File: src/rtl/image_frame_capture.sv
// -----------------------------------------------------------------------------
// image_frame_capture
//   Captures exactly one RAW10 frame (4 pixels per beat) from the CSI-2 PHY
//   wrapper after an arm request. Each beat is tagged with SOF/EOL flags and
//   buffered in a first-word-fall-through FIFO, which turns the
//   non-backpressurable PHY stream into a valid/ready stream. Frame geometry
//   and PHY errors are checked and reported as pulses plus a latched code.
//
//   Optional feature macro: IMAGE_CAPTURE_GEOMETRY_CHECK_EN
//     defined   -> beat-per-line (code 4) and line-per-frame (code 5) checks
//     undefined -> no geometry aborts; counters are still maintained
//
// Ports
//   i_video_aclk     clock, all logic on the rising edge
//   i_reset          synchronous, active-high reset
//   i_capture_arm    one-cycle request to capture the next frame
//   i_pix_data[39:0] four 10-bit pixels, pixel 0 in [9:0]
//   i_line_valid     beat valid
//   i_sync_sof       first beat of frame (qualified by i_line_valid)
//   i_sync_eol       last beat of line (qualified by i_line_valid)
//   i_sync_eof       end-of-frame pulse, not beat aligned
//   i_sync_error     PHY SoT sync error pulse
//   o_out_data       buffered beat, o_out_sof/o_out_eol carried with it
//   o_out_valid      head of FIFO valid; i_out_ready accepts it
//   o_busy           FSM not idle
//   o_frame_done     one-cycle pulse, clean frame
//   o_frame_error    one-cycle pulse, capture aborted
//   o_error_code     cause of the last abort (1 overflow, 2 sync error,
//                    3 unexpected SOF, 4 beat count, 5 line count)
//   o_frame_count    clean frames captured, wraps
// -----------------------------------------------------------------------------
module image_frame_capture #(
    parameter int H_BEATS = 480,
    parameter int V_LINES = 1080,
    parameter int FIFO_AW = 4
) (
    input  logic        i_video_aclk,
    input  logic        i_reset,
    input  logic        i_capture_arm,
    input  logic [39:0] i_pix_data,
    input  logic        i_line_valid,
    input  logic        i_sync_sof,
    input  logic        i_sync_eol,
    input  logic        i_sync_eof,
    input  logic        i_sync_error,
    output logic [39:0] o_out_data,
    output logic        o_out_sof,
    output logic        o_out_eol,
    output logic        o_out_valid,
    input  logic        i_out_ready,
    output logic        o_busy,
    output logic        o_frame_done,
    output logic        o_frame_error,
    output logic [2:0]  o_error_code,
    output logic [15:0] o_frame_count
);

`ifdef IMAGE_CAPTURE_GEOMETRY_CHECK_EN
    localparam bit GEO_EN = 1'b1;
`else
    localparam bit GEO_EN = 1'b0;
`endif

    localparam int DEPTH = 1 << FIFO_AW;

    typedef enum logic [1:0] {S_IDLE, S_WAIT_SOF, S_ACTIVE, S_DISCARD} state_t;

    function automatic logic [11:0] sat_inc(input logic [11:0] v);
        return (v == 12'hFFF) ? v : v + 12'd1;
    endfunction

    // ---------------- input stage ----------------
    logic        r_arm, r_lv, r_sof, r_eol, r_eof, r_serr;
    logic [39:0] r_data;

    always_ff @(posedge i_video_aclk) begin
        if (i_reset) begin
            r_arm  <= 1'b0;
            r_lv   <= 1'b0;
            r_sof  <= 1'b0;
            r_eol  <= 1'b0;
            r_eof  <= 1'b0;
            r_serr <= 1'b0;
            r_data <= '0;
        end else begin
            r_arm  <= i_capture_arm;
            r_lv   <= i_line_valid;
            r_sof  <= i_sync_sof;
            r_eol  <= i_sync_eol;
            r_eof  <= i_sync_eof;
            r_serr <= i_sync_error;
            r_data <= i_pix_data;
        end
    end

    // ---------------- FIFO (FWFT) ----------------
    logic [41:0]        r_mem [DEPTH];
    logic [FIFO_AW-1:0] r_wr_ptr, r_rd_ptr;
    logic [FIFO_AW:0]   r_count;
    logic               w_full, w_empty, w_push, w_pop;

    assign w_full  = (r_count == (FIFO_AW+1)'(DEPTH));
    assign w_empty = (r_count == '0);
    // i_out_ready is the consumer handshake, so it acts directly on the
    // FIFO head rather than through the input stage.
    assign w_pop   = !w_empty && i_out_ready;

    always_ff @(posedge i_video_aclk) begin
        if (i_reset) begin
            r_wr_ptr <= '0;
            r_rd_ptr <= '0;
            r_count  <= '0;
        end else begin
            if (w_push) r_wr_ptr <= r_wr_ptr + 1'b1;
            if (w_pop)  r_rd_ptr <= r_rd_ptr + 1'b1;
            case ({w_push, w_pop})
                2'b10:   r_count <= r_count + 1'b1;
                2'b01:   r_count <= r_count - 1'b1;
                default: r_count <= r_count;
            endcase
        end
    end

    always_ff @(posedge i_video_aclk) begin
        if (w_push) r_mem[r_wr_ptr] <= {r_sof, r_eol, r_data};
    end

    assign o_out_valid = !w_empty;
    assign o_out_data  = w_empty ? 40'd0 : r_mem[r_rd_ptr][39:0];
    assign o_out_sof   = w_empty ? 1'b0  : r_mem[r_rd_ptr][41];
    assign o_out_eol   = w_empty ? 1'b0  : r_mem[r_rd_ptr][40];

    // ---------------- capture FSM ----------------
    state_t      r_state, w_state_nxt;
    logic [11:0] r_beat_cnt, r_line_cnt, w_beat_nxt, w_line_nxt;
    logic [11:0] w_beat_inc, w_line_eff;
    logic        w_beat_bad, w_line_bad;
    logic        w_done, w_err;
    logic [2:0]  w_cause, w_code_nxt;
    logic [15:0] w_fc_nxt;
    logic        r_frame_done, r_frame_error;
    logic [2:0]  r_error_code;
    logic [15:0] r_frame_count;

    assign w_beat_inc = sat_inc(r_beat_cnt);
    // Line count as it stands once this cycle's eol (if any) is taken into
    // account, so an eol beat coinciding with eof is counted.
    assign w_line_eff = (r_lv && r_eol) ? sat_inc(r_line_cnt) : r_line_cnt;
    // A saturated counter can never legitimately match.
    assign w_beat_bad = GEO_EN && r_lv && r_eol &&
                        (w_beat_inc != 12'(H_BEATS) || w_beat_inc == 12'hFFF);
    assign w_line_bad = GEO_EN && r_eof &&
                        (w_line_eff != 12'(V_LINES) || w_line_eff == 12'hFFF);

    always_ff @(posedge i_video_aclk) begin
        if (i_reset) r_state <= S_IDLE;
        else         r_state <= w_state_nxt;
    end

    always_comb begin
        w_state_nxt = r_state;
        w_push      = 1'b0;
        w_beat_nxt  = r_beat_cnt;
        w_line_nxt  = r_line_cnt;
        w_done      = 1'b0;
        w_err       = 1'b0;
        w_cause     = 3'd0;
        w_code_nxt  = r_error_code;
        case (r_state)
            S_IDLE: begin
                if (r_arm) begin
                    w_state_nxt = S_WAIT_SOF;
                    w_code_nxt  = 3'd0;
                end
            end
            S_WAIT_SOF: begin
                if (r_lv && r_sof) begin
                    w_state_nxt = S_ACTIVE;
                    w_push      = !w_full;
                    w_beat_nxt  = r_eol ? 12'd0 : 12'd1;
                    w_line_nxt  = r_eol ? 12'd1 : 12'd0;
                end
            end
            S_ACTIVE: begin
                if (r_lv && w_full)     w_cause = 3'd1;
                else if (r_serr)        w_cause = 3'd2;
                else if (r_lv && r_sof) w_cause = 3'd3;
                else if (w_beat_bad)    w_cause = 3'd4;
                else if (w_line_bad)    w_cause = 3'd5;

                if (w_cause != 3'd0) begin
                    // Faulting beat is dropped; an abort on the eof cycle
                    // has nothing left to discard.
                    w_err       = 1'b1;
                    w_code_nxt  = w_cause;
                    w_state_nxt = r_eof ? S_IDLE : S_DISCARD;
                end else begin
                    if (r_lv) begin
                        w_push = 1'b1;
                        if (r_eol) begin
                            w_beat_nxt = 12'd0;
                            w_line_nxt = w_line_eff;
                        end else begin
                            w_beat_nxt = w_beat_inc;
                        end
                    end
                    if (r_eof) begin
                        w_done      = 1'b1;
                        w_state_nxt = S_IDLE;
                    end
                end
            end
            S_DISCARD: begin
                if (r_eof) w_state_nxt = S_IDLE;
            end
            default: w_state_nxt = S_IDLE;
        endcase
        w_fc_nxt = w_done ? r_frame_count + 16'd1 : r_frame_count;
    end

    always_ff @(posedge i_video_aclk) begin
        if (i_reset) begin
            r_beat_cnt    <= '0;
            r_line_cnt    <= '0;
            r_frame_done  <= 1'b0;
            r_frame_error <= 1'b0;
            r_error_code  <= '0;
            r_frame_count <= '0;
        end else begin
            r_beat_cnt    <= w_beat_nxt;
            r_line_cnt    <= w_line_nxt;
            r_frame_done  <= w_done;
            r_frame_error <= w_err;
            r_error_code  <= w_code_nxt;
            r_frame_count <= w_fc_nxt;
        end
    end

    assign o_busy        = (r_state != S_IDLE);
    assign o_frame_done  = r_frame_done;
    assign o_frame_error = r_frame_error;
    assign o_error_code  = r_error_code;
    assign o_frame_count = r_frame_count;

endmodule

File: config.mk
export PLATFORM = ihp-sg13g2
export DESIGN_NAME = image_frame_capture
export DESIGN_NICKNAME = d
export VERILOG_FILES = /design/src/rtl/image_frame_capture.sv
export SDC_FILE = /design/constraint.sdc
export NUM_CORES = 1
export LEC_CHECK = 0
export ABC_AREA = 1
export BUFFER_PORTS_ARGS = -buffer_cell sg13g2_buf_2
export CAP_MARGIN = 20
export CORE_MARGIN = 20
export CORE_UTILIZATION = 55
export CTS_CLUSTER_DIAMETER = 100
export DETAILED_ROUTE_END_ITERATION = 16
export GPL_TIMING_DRIVEN = 0
export HOLD_SLACK_MARGIN = 0.05
export PLACE_DENSITY_LB_ADDON = 0.15
export SYNTH_ARGS = -nofsm -noshare
export SYNTH_HDL_FRONTEND = slang
export SYNTH_SLANG_ARGS = --single-unit
File: constraint.sdc
create_clock -name i_video_aclk -period 4.2 [get_ports i_video_aclk]
set_input_delay 0.42 -clock i_video_aclk [delete_from_list [all_inputs] [get_ports i_video_aclk]]
set_output_delay 0.42 -clock i_video_aclk [all_outputs]
set_load 0.01 [all_outputs]
; ---- Yosys cells after proc, flatten, opt, wreduce, memory -nomap -nowiden
; Memory sizes are Yosys's and may differ from the RTL's. A register that Yosys moved wholly into a read port is not among the register bits.
; Cells that the tools add are included.
[totals]
memories = 1
regBits = 82
output_inout_bits = 65
ramBits = 672
[mem_list]
columns = memory, depth, word_bits, rd, rd_clocked_by_memory_dff, wr, line_no
row1 = r_mem, 16, 42, 1, 1, 1, 97  ; logic [41:0] r_mem [DEPTH];
[op_classes]
n_bitwise = 1
mux = 29
n_addsub = 5
eq_ne = 9
reduce_logical = 14
[ops]
columns = cell, n
row1 = $mux W40, 1
row2 = $add A16 B1 Y16 const B, 1
row3 = $mux W2, 8
row4 = $mux W1, 11
row5 = $pmux W5 S2, 1
row6 = $mux W3, 3
row7 = $add A4 B1 Y4 const B, 2
row8 = $mux W4, 2
row9 = $pmux W2 S4, 1
row10 = $eq A2 B2 Y1 const B, 3
row11 = $ne A2 B2 Y1 const B, 3
row12 = $pmux W3 S2, 1
row13 = $reduce_bool A2 Y1, 3
row14 = $add A5 B1 Y5 const B, 1
row15 = $eq A5 B5 Y1 const B, 1
row16 = $logic_not A5 Y1, 1
row17 = $sub A5 B1 Y5 const B, 1
row18 = $eq A2 B1 Y1 const B, 2
row19 = $logic_and A1 B1 Y1, 3
row20 = $reduce_and A3 Y1, 1
row21 = $reduce_bool A3 Y1, 1
row22 = $logic_not A1 Y1, 2
row23 = $logic_not A2 Y1, 1
row24 = $pmux W1 S2, 1
row25 = other kinds (3), 3

; ---- Depth between registers and ports, before layout
[logic_depth]
word_depth = 10
mapped_depth = 15

; ---- Worst setup path before layout
; OpenSTA, ideal clock, no wires.
[synth_timing]
path_kind = register -> output
startpoint = register with a tool-made name
endpoint = output port o_out_data[0]
path_slack_ns = 2.720
path_stages_with_launch = 8
t_required_ns = 3.780
n_path_buf = 4
arrival_ns = 1.060
path_cell_list = dfrbpq_1 > buf_2 > buf_2 > buf_1 > buf_1 > nand3_1 > and2_1 > a221oi_1
[synth_lines]
columns = element, line_no
row1 = "end, declared", 46  ; output logic [39:0] o_out_data,

==> results.md <==
* Status: finished, violations left
* Failing checks: fanout limit
* Critical path depth in cells at 12
* Combinational group share of total power at 16.1%
* Via count at 34673
* Overall overflow remaining after global route at 0
* Metal4 wire length at 27000 um
* Maximum clock skew at final layout at 11.7 ps
* First drt pass iteration count at 5
* Min-Delay Path Class: in2reg
* Number of cells upsized or downsized after cts at 0
* Required time of the critical path at 3780 ps
* Global routing usage summed across all routing layers at 17.9%
* Reg2reg start: r_count[2]$_SDFFE_PP0P_
* Net switching component of the power at 4.40 mW
* Pin count of the biggest net entering global routing at 17
* CP Cell Sequence: buf_2 > inv_1 > buf_2 > buf_1 > buf_2 > buf_1 > buf_1 > buf_1 > nand3_1 > and2_1 > a221oi_1 > buf_2
* Type of element capturing the critical path: output port
* Tap cell count at 0
* Number of top-level pins at 114
* Worst R2R Setup Slack at 1690 ps
* Number of global-route vias before repair at 32200
* Floorplan die height at 386 um
* Average routed wire per standard cell at 39.7 um
* Min cycle time layout at 3600 ps
* Unrepaired setup endpoints after global routing: no
* Xor-xnor portion of the synthesized cell area at 0.154%
* DRC violation count after routing at 0
* Floorplan row count at 90
* Fraction of the mapped netlist area in compound gates at 21.9%
* Proportion of synthesized area in mux cells at 0%
* Summed negative setup slack over all endpoints at 0 ps
* Pins Over Slew Limit at 0
* Number of setup violations in the final report at 0
* Inserted Diodes at 0
* Number of nets with antenna violations after routing at 0
* Via/cell ratio at 6.55
* Fraction of final layout cells sized beyond drive strength 1 at 8.65%
* Master of the slowest instance on the critical path: sg13g2_a221oi_1
* Critical path class: reg2out
* Number of buffers added by the clock tree synthesis step at 112
* Reg2reg end: r_mem[7][32]$_DFFE_PP_
* Data arrival time of the critical path at 3180 ps
* Net switching fraction of the power at 23.0%
* Highest Clock Rate at 278 MHz
* Peak VDD IR at 6.25 mV
* Number of max-fanout violations in the final report at 1
* Mapped cell area at 66000 um2
* Port buffer count at 111
* Number of antenna violations at the first check in global routing at 2
* Endpoint of the worst setup timing path: o_out_data[20]
* CP top delay family: buffers and inverters
* Buffers inserted during post-CTS setup optimization at 0
* Number of buffers and inverters on the critical path at 9
* Mean cell area of the mapped netlist at 16.6 um2
* Starting utilization of the core area at 56.0%
* Root buffer selected by CTS: sg13g2_buf_16
* Leading cell type in the layout, fill and taps excluded: sg13g2_o21ai_1
* Combined area of the multi-input logic cells at 22500 um2
* R2R cell count at 16
* Core area at 118000 um2
* H-tree depth at 4
* Area overhead of the layout relative to synthesis at 21.3%
* Worst slew slack as a fraction of its limit at 75.3%
* Dominant combinational cell family by area after synthesis: compound AO/OA/AOI/OAI gates
* NumNets Final at 5345
* Number of DRC markers in iteration 0 at 3593
* Post-CTS Hold Fix Bufs at 0
* Routed Metal2 length at 86800 um
* Yosys warnings at 1
* Most frequent cells in the layout: 1004 x sg13g2_o21ai_1, 757 x sg13g2_dfrbpq_1, 757 x sg13g2_tiehi
* Seq. cell area at 37100 um2
* Detailed Place HPWL at 168000 um
* X dimension of the die at 386 um
* Cell-internal power at 14.8 mW
* Routed wire length at 210000 um
* Later-pin clock latency in the skew report at 360 ps
* Clock input transition at the sequential cells of the worst setup and hold paths at 20 ps
* Seq/Total Area, Yosys at 56.2%
* Number of endpoints with negative hold slack in the final report at 0
* Standby leakage power at 2820 nW
* Crit path max fanout at 8
* Share of synthesized cell area in and, or, nand and nor gates at 12.0%
* Max-capacitance violation count at 0
* Global-route wire length before repair at 286000 um
* Number of distinct library cells after synthesis at 31
* Summed area of non-filler cells in the final layout at 80000 um2
* Primary FF master, synth: sg13g2_dfrbpq_1
* TritonCTS sink count at 757
* Share of the core filled with cells at 68.0%
* Part of the cycle the worst path needs at 85.8%
* Worst hold margin at 218 ps
* Total of fill cells in the finished design at 5699
* Routed wl Metal3 at 92500 um
* Sort of element at the start of the critical path: flip-flop
* Final RePlAce weighted congestion at 0.536
* Die Area at 149000 um2
* Synthesized instance count at 3979
* Relative contribution of the clock network to total power at 31.8%
* Maximum buffer depth of the clock tree at 3
* Yosys reg bits at 757
* CTS tree: built
* Sequential group share of total power at 52.1%
* Placed Instance Area at 74900 um2
* Slowest cell delay on critical path at 370 ps
* Power per unit of standard cell area at 239 nW/um2
* Slew at the pin closest to its max-slew limit at 618 ps
how the worst min path moves through the flow:
| stage | end | slack [ps] | start | cells after the start |
|---|---|---|---|---|
| 6_report | r_data[32]$_SDFF_PP0_ | 220 | i_pix_data[32] | 2 |
| 5_1_grt | r_data[21]$_SDFF_PP0_ | 130 | i_pix_data[21] | 2 |
| 4_1_cts | r_data[21]$_SDFF_PP0_ | 140 | i_pix_data[21] | 2 |
| 3_5_place_dp | flip-flop | 280 | r_rd_ptr[3]$_SDFFE_PP0P_ | 1 |
| 3_3_place_gp | r_mem[15][38]$_DFFE_PP_ | 270 | r_data[38]$_SDFF_PP0_ | 2 |
| 2_1_floorplan | flip-flop | 260 | r_rd_ptr[3]$_SDFFE_PP0P_ | 1 |
synthesized netlist by cell type (3+ instances only):
library cell | count | area (um2)
sg13g2_buf_4 | 18 | 261
sg13g2_and2_1 | 26 | 236
sg13g2_buf_2 | 57 | 517
sg13g2_inv_4 | 3 | 32.7
sg13g2_buf_8 | 68 | 1600
sg13g2_a221oi_1 | 12 | 174
sg13g2_xor2_1 | 3 | 43.5
sg13g2_nand3_1 | 129 | 1170
sg13g2_nor2b_2 | 3 | 38.1
sg13g2_a21o_1 | 121 | 1540
sg13g2_nor2_2 | 8 | 87.1
sg13g2_a21oi_1 | 395 | 3580
sg13g2_dfrbpq_1 | 757 | 37100
sg13g2_nor2_1 | 49 | 356
sg13g2_nand2_1 | 648 | 4700
sg13g2_xnor2_1 | 4 | 58.1
sg13g2_o21ai_1 | 1004 | 9110
sg13g2_buf_16 | 17 | 771
sg13g2_nand2_2 | 54 | 588
sg13g2_nor3_1 | 20 | 181
sg13g2_buf_1 | 207 | 1500
sg13g2_nor2b_1 | 53 | 481
sg13g2_inv_1 | 312 | 1700
per-layer routing:
layer,up-vias,share of wire [%],global-route usage (%)
Metal3,2541,44,28.9
Metal1,15773,-,-
Metal4,251,13,3.54
Metal2,16108,41,39.6
Metal5,-,1.8,0.688
kinds of logic after synthesis:
| kind of cell | after synthesis |
|---|---|
| compound gates | 1533 |
| simple gates | 997 |
| flops | 757 |
| buf+inv | 683 |
| xor+xnor | 7 |
| other cells | 2 |
final cells by class:
cell class              count  area share (%)
flip-flops and latches    757            46.3
repair buffers            447            4.30
inverters                 316            2.19
multi-input cells        2537            28.1
tie cells                 758            6.87
clock buffers             114            6.43
plain buffers             367            5.82
metrics by stage:
| step | cells | setup slack (ps) | power [mW] |
|---|---|---|---|
| 2_1_floorplan | 4735 | 2720 | 11.6 |
| 3_3_place_gp | 4846 | 1520 | 12.8 |
| 3_5_place_dp | 5182 | 984 | 13.0 |
| 4_1_cts | 5296 | 557 | 19.0 |
| 5_1_grt | 5296 | 408 | 19.6 |
| 6_report | 5296 | 597 | 19.2 |
power groups by stage:
stage / Clock, mW / Sequential [mW] / Combinational [mW]
final: 6.10 / 9.98 / 3.09
after floorplan: 0 / 10.0 / 1.54
after global routing: 6.29 / 9.99 / 3.27
after CTS: 6.04 / 9.98 / 2.98
after global placement: 0 / 10.1 / 2.70
after detailed placement: 0 / 10.1 / 2.95
state kept, by name (all words and copies together) (netlist names), 2 cells and up, named ones only:
signal / count
o_error_code: 2
r_count: 5
o_frame_count: 16
r_mem: 672
r_rd_ptr: 4
r_state: 2
r_wr_ptr: 4
r_data: 40
worst register-to-register path: cells and delay by family (launching register included):
kind                   cells  stage delay, ps
buffers and inverters      7            1330
AO/OA/AOI/OAI              1              60
flip-flops                 1             180
AND/OR/NAND/NOR            8             790
(Power assumes the default switching activity.)
